## config.mk

```make
export PLATFORM = ihp-sg13g2
export DESIGN_NAME = coeff_assemble
export DESIGN_NICKNAME = d
export VERILOG_FILES = /design/src/rtl/coeff_assemble.sv
export SDC_FILE = /design/constraint.sdc
export NUM_CORES = 1
export LEC_CHECK = 0
export BUFFER_PORTS_ARGS = -buffer_cell sg13g2_buf_2
export CORE_UTILIZATION = 67
export DETAILED_ROUTE_END_ITERATION = 10
export GPL_ROUTABILITY_DRIVEN = 0
export PLACE_DENSITY = 0.88
export SLEW_MARGIN = 20
export SYNTH_ARGS = -nofsm -noshare
export SYNTH_HDL_FRONTEND = slang
export SYNTH_SLANG_ARGS = --single-unit
```

## constraint.sdc

```tcl
create_clock -name Clk -period 3.1 [get_ports Clk]
set_input_delay 0.62 -clock Clk [delete_from_list [all_inputs] [get_ports Clk]]
set_output_delay 0.62 -clock Clk [all_outputs]
set_load 0.02 [all_outputs]
```

## src/rtl/coeff_assemble.sv

```systemverilog
// coeff_assemble
//   Collects one block of CAVLC levels (highest frequency first) and
//   run_before values. It places each nonzero level at its scan position
//   using TotalZeros and the runs. It then streams the whole block out in
//   scan order, index 0 first, under a valid/ready handshake.
//
// Ports
//   Clk         clock
//   Reset       synchronous, active-high reset
//   Start       begin a new block (honoured only when idle); samples
//               TotalCoeff and TotalZeros
//   TotalCoeff  nonzero coefficient count, 0..MAX_COEFF
//   TotalZeros  zeros before the last nonzero coefficient
//   LevelIn     signed level, valid with LevelWrReq (no backpressure)
//   RunIn       run_before for the current level, valid with RunValid
//   CoeffOut    registered coefficient value
//   CoeffIdx    scan index of CoeffOut
//   CoeffValid  CoeffOut/CoeffIdx valid; transfers when CoeffReady is high
//   CoeffReady  consumer ready
//   BlockDone   one-cycle pulse at the end of each block
//   Busy        high whenever the block engine is not idle
//   Error       sticky block error, cleared by the next accepted Start
module coeff_assemble #(
  parameter int MAX_COEFF = 16
) (
  input  logic               Clk,
  input  logic               Reset,
  input  logic               Start,
  input  logic [4:0]         TotalCoeff,
  input  logic [3:0]         TotalZeros,
  input  logic signed [12:0] LevelIn,
  input  logic               LevelWrReq,
  input  logic [3:0]         RunIn,
  input  logic               RunValid,
  output logic signed [12:0] CoeffOut,
  output logic [3:0]         CoeffIdx,
  output logic               CoeffValid,
  input  logic               CoeffReady,
  output logic               BlockDone,
  output logic               Busy,
  output logic               Error
);

  localparam logic [5:0] MaxCoeff6 = 6'(MAX_COEFF);
  localparam logic [3:0] LastIdx   = 4'(MAX_COEFF - 1);

  typedef enum logic [2:0] {
    Idle,
    Collect,
    Place,
    Emit,
    Done
  } stateT;

  stateT state, stateNext;

  // Block parameters latched at Start.
  logic [4:0] tc;
  logic [3:0] tz;

  // Counters.
  logic [4:0]        lvlCnt, runCnt;
  logic [3:0]        placeIdx;
  logic signed [4:0] pos;
  logic [3:0]        zerosLeft;
  logic [3:0]        emitIdx;

  // Storage.
  logic signed [12:0] levelMem [MAX_COEFF];
  logic [3:0]         runMem   [MAX_COEFF];
  logic signed [12:0] coefMem  [MAX_COEFF];

  // Control strobes.
  logic [5:0] sumTcTz;
  logic       startTake, startBad;
  logic [4:0] runTarget;
  logic       lvlTake, lvlExtra, runTake, runExtra;
  logic [4:0] lvlCntNext, runCntNext;
  logic       collectDone;
  logic       placeLast;
  logic [3:0] runRaw, runUse;
  logic       runClamp;
  logic       handshake;

  assign sumTcTz   = {1'b0, TotalCoeff} + {2'b00, TotalZeros};
  assign startTake = (state == Idle) && Start;
  assign startBad  = (sumTcTz > MaxCoeff6) || ({1'b0, TotalCoeff} > MaxCoeff6);

  // tc is at least 1 while collecting or placing, so this never wraps there.
  assign runTarget = tc - 5'd1;

  assign lvlTake    = (state == Collect) && LevelWrReq && (lvlCnt < tc);
  assign lvlExtra   = (state == Collect) && LevelWrReq && (lvlCnt >= tc);
  assign runTake    = (state == Collect) && RunValid && (runCnt < runTarget);
  assign runExtra   = (state == Collect) && RunValid && (runCnt >= runTarget);
  assign lvlCntNext = lvlCnt + {4'd0, lvlTake};
  assign runCntNext = runCnt + {4'd0, runTake};

  // The exit test counts this cycle's writes, so PLACE starts right after the
  // edge that accepts the final level or run.
  assign collectDone = (lvlCntNext == tc) && (runCntNext == runTarget);

  assign placeLast = ({1'b0, placeIdx} == runTarget);
  assign runRaw    = runMem[placeIdx];
  assign runClamp  = runRaw > zerosLeft;
  assign runUse    = runClamp ? zerosLeft : runRaw;

  assign handshake = (state == Emit) && CoeffReady;

  assign CoeffValid = (state == Emit);
  assign BlockDone  = (state == Done);
  assign Busy       = (state != Idle);
  assign CoeffIdx   = emitIdx;

  // Next-state logic.
  always_comb begin
    // NOTE: default assigned first so every path drives stateNext; a missing
    // branch would otherwise infer a latch.
    stateNext = state;
    unique case (state)
      Idle: begin
        if (Start) begin
          if (startBad)                stateNext = Done;
          else if (TotalCoeff == 5'd0) stateNext = Emit;
          else                         stateNext = Collect;
        end
      end
      Collect: if (collectDone) stateNext = Place;
      Place:   if (placeLast) stateNext = Emit;
      Emit:    if (handshake && (emitIdx == LastIdx)) stateNext = Done;
      Done:    stateNext = Idle;
      default: stateNext = Idle;
    endcase
  end

  // State, counters and registered outputs.
  always_ff @(posedge Clk) begin
    // NOTE: non-blocking assignments throughout clocked logic, so every
    // register samples pre-edge values regardless of statement order.
    if (Reset) begin
      state     <= Idle;
      tc        <= '0;
      tz        <= '0;
      lvlCnt    <= '0;
      runCnt    <= '0;
      placeIdx  <= '0;
      pos       <= '0;
      zerosLeft <= '0;
      emitIdx   <= '0;
      CoeffOut  <= '0;
      Error     <= 1'b0;
    end else begin
      state <= stateNext;
      unique case (state)
        Idle: begin
          if (Start) begin
            tc       <= TotalCoeff;
            tz       <= TotalZeros;
            lvlCnt   <= '0;
            runCnt   <= '0;
            emitIdx  <= '0;
            CoeffOut <= '0;
            Error    <= startBad;
          end
        end
        Collect: begin
          lvlCnt <= lvlCntNext;
          runCnt <= runCntNext;
          if (lvlExtra || runExtra) Error <= 1'b1;
          if (collectDone) begin
            pos       <= $signed(tc + {1'b0, tz} - 5'd1);
            zerosLeft <= tz;
            placeIdx  <= '0;
          end
        end
        Place: begin
          if (placeLast) begin
            emitIdx <= '0;
            // The final write may target index 0 on this very edge, so
            // forward the level rather than read the stale array entry.
            CoeffOut <= (pos == 5'sd0) ? levelMem[placeIdx] : coefMem[0];
          end else begin
            placeIdx  <= placeIdx + 4'd1;
            pos       <= pos - 5'sd1 - $signed({1'b0, runUse});
            zerosLeft <= zerosLeft - runUse;
            if (runClamp) Error <= 1'b1;
          end
        end
        Emit: begin
          // CoeffOut only advances on a transfer, so it holds while stalled.
          if (handshake && (emitIdx != LastIdx)) begin
            emitIdx  <= emitIdx + 4'd1;
            CoeffOut <= coefMem[emitIdx + 4'd1];
          end
        end
        default: ;
      endcase
    end
  end

  // Block storage. The coefficient array is cleared functionally at Start.
  always_ff @(posedge Clk) begin
    // NOTE: storage arrays carry no reset; nothing reads them before a new
    // block overwrites or clears them.
    if (lvlTake) levelMem[lvlCnt[3:0]] <= LevelIn;
    if (runTake) runMem[runCnt[3:0]]   <= RunIn;
    if (startTake) begin
      for (int i = 0; i < MAX_COEFF; i++) coefMem[i] <= '0;
    end else if (state == Place) begin
      coefMem[pos[3:0]] <= levelMem[placeIdx];
    end
  end

endmodule

```

==> results of run 1 <==
==> per-layer routing <==
layer	GRT usage	up-vias	part of all wire
Metal5	0	-	0.0011
Metal4	0.0128	10	0.079
Metal3	0.189	1103	0.39
Metal2	0.372	9940	0.53
Metal1	-	9695	-
==> layout make-up <==
| class | count | area [µm²] | area share |
|---|---|---|---|
| multi-input combinational | 1463 | 19900 | 0.347 |
| timing repair buffer | 335 | 2600 | 0.0454 |
| inverter | 31 | 176 | 0.00307 |
| tie | 537 | 3900 | 0.0680 |
| sequential | 537 | 26300 | 0.459 |
| clock buffer | 98 | 4420 | 0.0772 |
| clock inverter | 1 | 5.44 | 0.0000950 |
==> worst max-delay path, cell delays in order, from the launching register on <==
cell and delay (ns):
dfrbpq_1 0.24, buf_1 0.17, nand2b_2 0.15, a221oi_1 0.23, or3_1 0.17, nor3_2 0.06
buf_1 0.15, a21o_1 0.16, a221oi_1 0.26, nand4_1 0.21, o21ai_1 0.35, and2_2 0.20
buf_1 0.19, nand3_1 0.15, nand4_1 0.09
==> where the power goes <==
part / internal, µW / switching (µW)
registers: 9890 / 195
logic: 1160 / 2040
clock network: 4560 / 2200
==> flip-flops by register name, indices dropped and copies added, names as in the netlist, 5 cells and up, named ones only <==
register  flops
runMem       64
lvlCnt        5
pos           5
tc            5
CoeffOut     13
levelMem    208
runCnt        5
coefMem     208
==> path summary, 6_finish.rpt <==
path | slack [ns] | from | cells past startpoint | to
hold / removal | 0.29 | coefMem[3][2] | 2 | coefMem[3][2]
setup reg to reg | 0.19 | tc[2] | 14 | pos[4]
setup / recovery | 0.19 | tc[2] | 14 | pos[4]
hold reg to reg | 0.29 | coefMem[3][2] | 2 | coefMem[3][2]
==> through the flow <==
stage	util	instances
after floorplan	-	2861
after global placement	0.730	2903
after detailed placement	0.730	2903
after CTS	0.792	3002
after global routing	0.792	3002
final	0.792	3002
==> logic make-up (layout without fill, tap and decap cells) <==
logic type      after synthesis  in the layout
compound gates              387            387
simple gates                605            605
mux                         442            442
buf+inv                     324            465
xor+xnor                     29             29
other cells                   1            537
flops                       537            537
==> cells in the final DEF, fill, tap and decap left out, types with 93 or more instances in the layout <==
cell type | synthesis | layout
tiehi | 1 | 537
mux4_1 | 124 | 124
dfrbpq_1 | 537 | 537
nand2_1 | 93 | 93
buf_16 | 4 | 97
nor2_1 | 96 | 96
mux2_1 | 318 | 318
o21ai_1 | 276 | 276
buf_1 | 249 | 260
nand3_1 | 249 | 249
==> impl_metrics.py, run 1 <==
metrics = {
    "routing": {
        "wl_um": 100000,
        "drtPass1Iterations": 5,
        "wl_metal2_um": 53500,
        "wl_metal3_um": 38800,
        "vias": 20748,
        "wire_per_inst_um": 33.4,
        "postRouteAntennaNets": 0,
        "wl_metal4_um": 7870,
        "viasPerCell": 6.91,
        "drc": 0,
        "drt_iter0_drc": 1572,
    },
    "cells_and_area": {
        "drive_above_1_share": 0.0633,
        "n_antenna_cell": 0,
        "synthToLayoutAreaGrowth_pct": 17.2,
        "postLayoutCellArea_um2": 57300,
        "nFillCells": 2387,
        "finalNetCount": 3022,
    },
    "place": {
        "pre_cts_ws_ns": 0.302,
        "dp_hpwl_um": 68900,
        "placed_area_um2": 52900,
        "port_buffers": 52,
    },
    "sta": {
        "tightest_slew_ns": 0.720,
        "worst_slack_ns": 0.195,
        "setup_viol": 0,
        "max_freq_mhz": 344,
        "period_share": 0.937,
        "whs_ns": 0.288,
        "fin_crit_ns": 2.91,
        "setup_tns_ns": 0,
        "hold_viol_final": 0,
        "maxSlewHeadroom": 0.713,
        "maxSlewViolCount": 0,
        "rsz0062_at_grt": "no",
        "drv_fanout": 1,
        "fin_skew_ns": 0.0135,
    },
    "synth": {
        "yosys.area.top_type": "dfrbpq_1",
        "synthCells": 2325,
        "ys.flop_type": "dfrbpq_1",
        "synth_top_cell_area_share": 0.538,
        "synthTopCellsByArea": "dfrbpq_1 (54%), mux2_1 (12%), mux4_1 (9.7%), o21ai_1 (5.1%), nand3_1 (4.6%)",
        "ys_ff_latch": 537,
        "synth_common_cells": "dfrbpq_1 (537), mux2_1 (318), o21ai_1 (276)",
        "synth_most_common_cell": "dfrbpq_1",
        "avgSynthCellArea_um2": 21.0,
        "yosysWarnings": 1,
        "synth-compound-area-share": 0.0749,
        "yosysSeqAreaShare": 0.538,
        "synth_cell_types": 40,
        "netlist_area_um2": 48900,
        "synth_comb_area_leader": "multiplexers",
        "synth_mux_area_frac": 0.215,
        "yosys.area_share.xor_xnor": 0.00861,
        "yosys.area_share.simple": 0.109,
    },
    "pwr": {
        "power.density_nw_per_um2": 350,
        "finalPower_uw": 20000,
        "max-vdd-ir-drop_uv": 7050,
        "p_leak_uw": 1.40,
    },
    "global_routing": {
        "track_usage": 0.138,
        "grt_max_degree": 17,
        "grt_pass1_vias": 20435,
        "gr-total-overflow": 0,
        "grt_pass1_wl_um": 153000,
        "antenna_found_initial": 0,
    },
    "worst_setup_path": {
        "cp-start-kind": "flip-flop",
        "end_kind": "flip-flop",
        "critPathArrivalTime_ns": 3.19,
        "crit_required_ns": 3.38,
        "critPathKind": "flip-flop to flip-flop",
        "path_max_fanout": 8,
    },
    "die": {
        "core-area_um2": 72400,
        "ios": 53,
        "dieHeight_um": 305,
        "dieArea_um2": 93100,
        "num_tap_cells": 0,
        "num_rows": 71,
        "die_w_um": 305,
        "initial_core_util": 0.676,
    },
    "run_status": {
        "status": "finished with violations",
        "violations": "fanout limit",
    },
    "clock_network": {
        "ctsResizeCount": 0,
        "cts_sinks": 537,
        "h-tree-depth": 4,
        "cts_buffer_depth": 3,
        "cts-hold-fix-buffers": 0,
        "path_clk_slew_ns": 0.02,
        "cts-buffers-inserted": 85,
        "cts_tree": "built",
        "cts_root_buffer": "buf_8",
        "post-cts-setup-buffer-count": 0,
        "clock_latency_ns": 0.42,
    },
    "job": {
        "maxCapViolations": 0,
    },
    "worst_hold_path": {
        "hp-class": "flip-flop to flip-flop",
    },
}
(Power assumes the default switching activity.)
==> run 2: changes to the inputs <==
- ABC_AREA: unset -> 1
==> impl_metrics.py, run 2 <==
metrics = {
    "routing": {
        "wire_per_inst_um": 25.6,
        "postRouteAntennaNets": 0,
        "viasPerCell": 6.18,
        "drt_iter0_drc": 2012,
        "vias": 24809,
        "drtPass1Iterations": 5,
        "wl_um": 103000,
        "drc": 0,
    },
    "worst_hold_path": {
        "hold_start": "runMem[12][2]",
        "hp-class": "flip-flop to flip-flop",
    },
    "clock_network": {
        "cts_buffer_depth": 3,
        "clock_latency_ns": 0.41,
        "post-cts-setup-buffer-count": 0,
        "h-tree-depth": 4,
        "ctsResizeCount": 0,
        "cts-buffers-inserted": 85,
        "cts_root_buffer": "buf_8",
        "cts-hold-fix-buffers": 0,
        "cts_tree": "built",
        "path_clk_slew_ns": 0.03,
        "cts_sinks": 537,
    },
    "synth": {
        "ys_ff_latch": 537,
        "synth_most_common_cell": "nand2_1",
        "yosysWarnings": 1,
        "yosys.area.top_type": "dfrbpq_1",
        "avgSynthCellArea_um2": 14.8,
        "synthTopCellsByArea": "dfrbpq_1 (54%), o21ai_1 (11%), nand2_1 (11%), nand3_1 (4.4%), inv_1 (4.0%)",
        "synth_cell_types": 34,
        "yosysSeqAreaShare": 0.539,
        "ys.flop_type": "dfrbpq_1",
        "synth_common_cells": "nand2_1 (745), o21ai_1 (599), dfrbpq_1 (537)",
        "synth_top_cell_area_share": 0.539,
        "synthCells": 3302,
        "netlist_area_um2": 48800,
    },
    "cells_and_area": {
        "finalNetCount": 4035,
        "drive_above_1_share": 0.0483,
        "postLayoutCellArea_um2": 57500,
        "final_cells": 4015,
        "layout_common_cells": "nand2_1 (745), o21ai_1 (599), dfrbpq_1 (537), tiehi (537), inv_1 (359)",
        "mostFrequentLayoutCell": "nand2_1",
        "synthToLayoutAreaGrowth_pct": 17.9,
        "n_antenna_cell": 0,
    },
    "pwr": {
        "power.switching_uw": 5310,
        "power.density_nw_per_um2": 365,
        "power_frac_clock": 0.320,
        "p_leak_uw": 1.29,
        "p_sw_frac": 0.253,
        "power_frac_comb": 0.193,
        "cell_internal_pwr_uw": 15700,
        "max-vdd-ir-drop_uv": 7520,
        "pwr-share-seq": 0.488,
    },
    "die": {
        "ios": 53,
        "die_w_um": 305,
        "core-area_um2": 72300,
        "num_rows": 71,
        "initial_core_util": 0.675,
        "dieArea_um2": 92900,
        "dieHeight_um": 305,
        "num_tap_cells": 0,
    },
    "sta": {
        "maxSlewHeadroom": 0.789,
        "setup_tns_ns": 0,
        "max_freq_mhz": 371,
        "rsz0062_at_grt": "no",
        "period_share": 0.870,
        "fin_crit_ns": 2.70,
        "tightest_slew_ns": 0.530,
        "fin_skew_ns": 0.0113,
        "drv_fanout": 1,
        "setup_viol": 0,
        "maxSlewViolCount": 0,
        "whs_ns": 0.285,
        "hold_viol_final": 0,
        "worst_slack_ns": 0.404,
    },
    "worst_setup_path": {
        "path_max_fanout": 8,
        "cp-start-kind": "flip-flop",
        "setup.worst_path.start": "tc[0]",
        "critPathMaxStageDelay_ns": 0.26,
        "end_kind": "flip-flop",
        "critPathKind": "flip-flop to flip-flop",
        "critPathArrivalTime_ns": 2.98,
        "rr_startpoint": "tc[0]",
        "path_cells": "nor2_2 > nand3_1 > xnor2_1 > nand2_2 > o21ai_1 > a21oi_2 > nand2b_2 > nand2_2 > inv_2 > nand3_1 > nor2_2 > inv_2 > nor2_2 > nor2_1 > nor2_2 > nand3_1 > nand2_2 > nand2_2 > buf_1 > nor2b_2 > nor2_1 > nor2_1",
        "crit_required_ns": 3.38,
        "slowest_stage": "dfrbpq_1",
    },
    "global_routing": {
        "track_usage": 0.142,
        "grt_pass1_wl_um": 160000,
        "grt_max_degree": 17,
        "grt_pass1_vias": 23696,
        "gr-total-overflow": 0,
        "antenna_found_initial": 0,
    },
    "job": {
        "maxCapViolations": 0,
    },
    "place": {
        "pre_cts_ws_ns": 0.538,
        "placed_area_um2": 53100,
        "port_buffers": 52,
        "dp_cells": 3916,
        "dp_hpwl_um": 74400,
    },
    "run_status": {
        "violations": "fanout limit",
        "status": "finished with violations",
    },
}
run 2: changes by cell type after synthesis, moves of 80 or more:
cell,previous run,this run
a22oi_1,20,100
mux2_1,318,0
a21oi_1,67,166
o21ai_1,276,599
mux4_1,124,0
nand2_1,93,745
inv_1,27,358
run 2: per-stage QoR:
| stage | power, µW | utilization |
|---|---|---|
| final | 21000 | 0.796 |
| after global routing | 21600 | 0.796 |
| after CTS | 20900 | 0.796 |
| after detailed placement | 14200 | 0.735 |
| after global placement | 14100 | 0.735 |
| after floorplan | 12900 | - |
run 2: worst max-delay path, delay by kind of cell (launching register included):
family / cells / cell delay [ns]
buf+inv: 3 / 0.29
xor+xnor: 1 / 0.18
compound gates: 2 / 0.14
simple gates: 16 / 1.70
flops: 1 / 0.26
run 2: cell families after synthesis:
kind of cell,count (synthesis),share of synthesized area
DFF,537,0.539
and+or+nand+nor,1237,0.201
buffers and inverters,633,0.0870
other,1,0.000149
xor gates and xnor gates,23,0.00684
AOI/OAI and AO/OA,871,0.166
run 2: area by class of cell:
class                      count  area, µm²
timing repair buffer         343       2630
fill                        2807      14700
clock buffer                  98       4420
inverter                     368       2040
clock inverter                 1       5.44
tie                          537       3900
multi-input combinational   2131      18200
sequential                   537      26300
run 2: worst paths after layout:
| path | end | slack [ns] | cells past startpoint |
|---|---|---|---|
| min | runMem[12][2] | 0.29 | 2 |
| min reg2reg | runMem[12][2] | 0.29 | 2 |
| max reg2reg | placeIdx[1] | 0.40 | 22 |
| max | placeIdx[1] | 0.40 | 22 |
run 2: power by group through the flow:
| stage | Clock, µW | Combinational [µW] | Sequential, µW |
|---|---|---|---|
| after detailed placement | 0 | 3850 | 10300 |
| after CTS | 6700 | 3940 | 10200 |
| after global placement | 0 | 3800 | 10300 |
| after global routing | 6960 | 4410 | 10300 |
| final | 6710 | 4040 | 10200 |
| after floorplan | 0 | 2680 | 10200 |
run 2: metal layers:
| layer | vias up | global-route usage | wire length [µm] |
|---|---|---|---|
| Metal5 | - | 0 | 139 |
| Metal2 | 11303 | 0.372 | 51400 |
| Metal4 | 23 | 0.0139 | 10300 |
| Metal1 | 12083 | - | - |
| Metal3 | 1400 | 0.201 | 40800 |
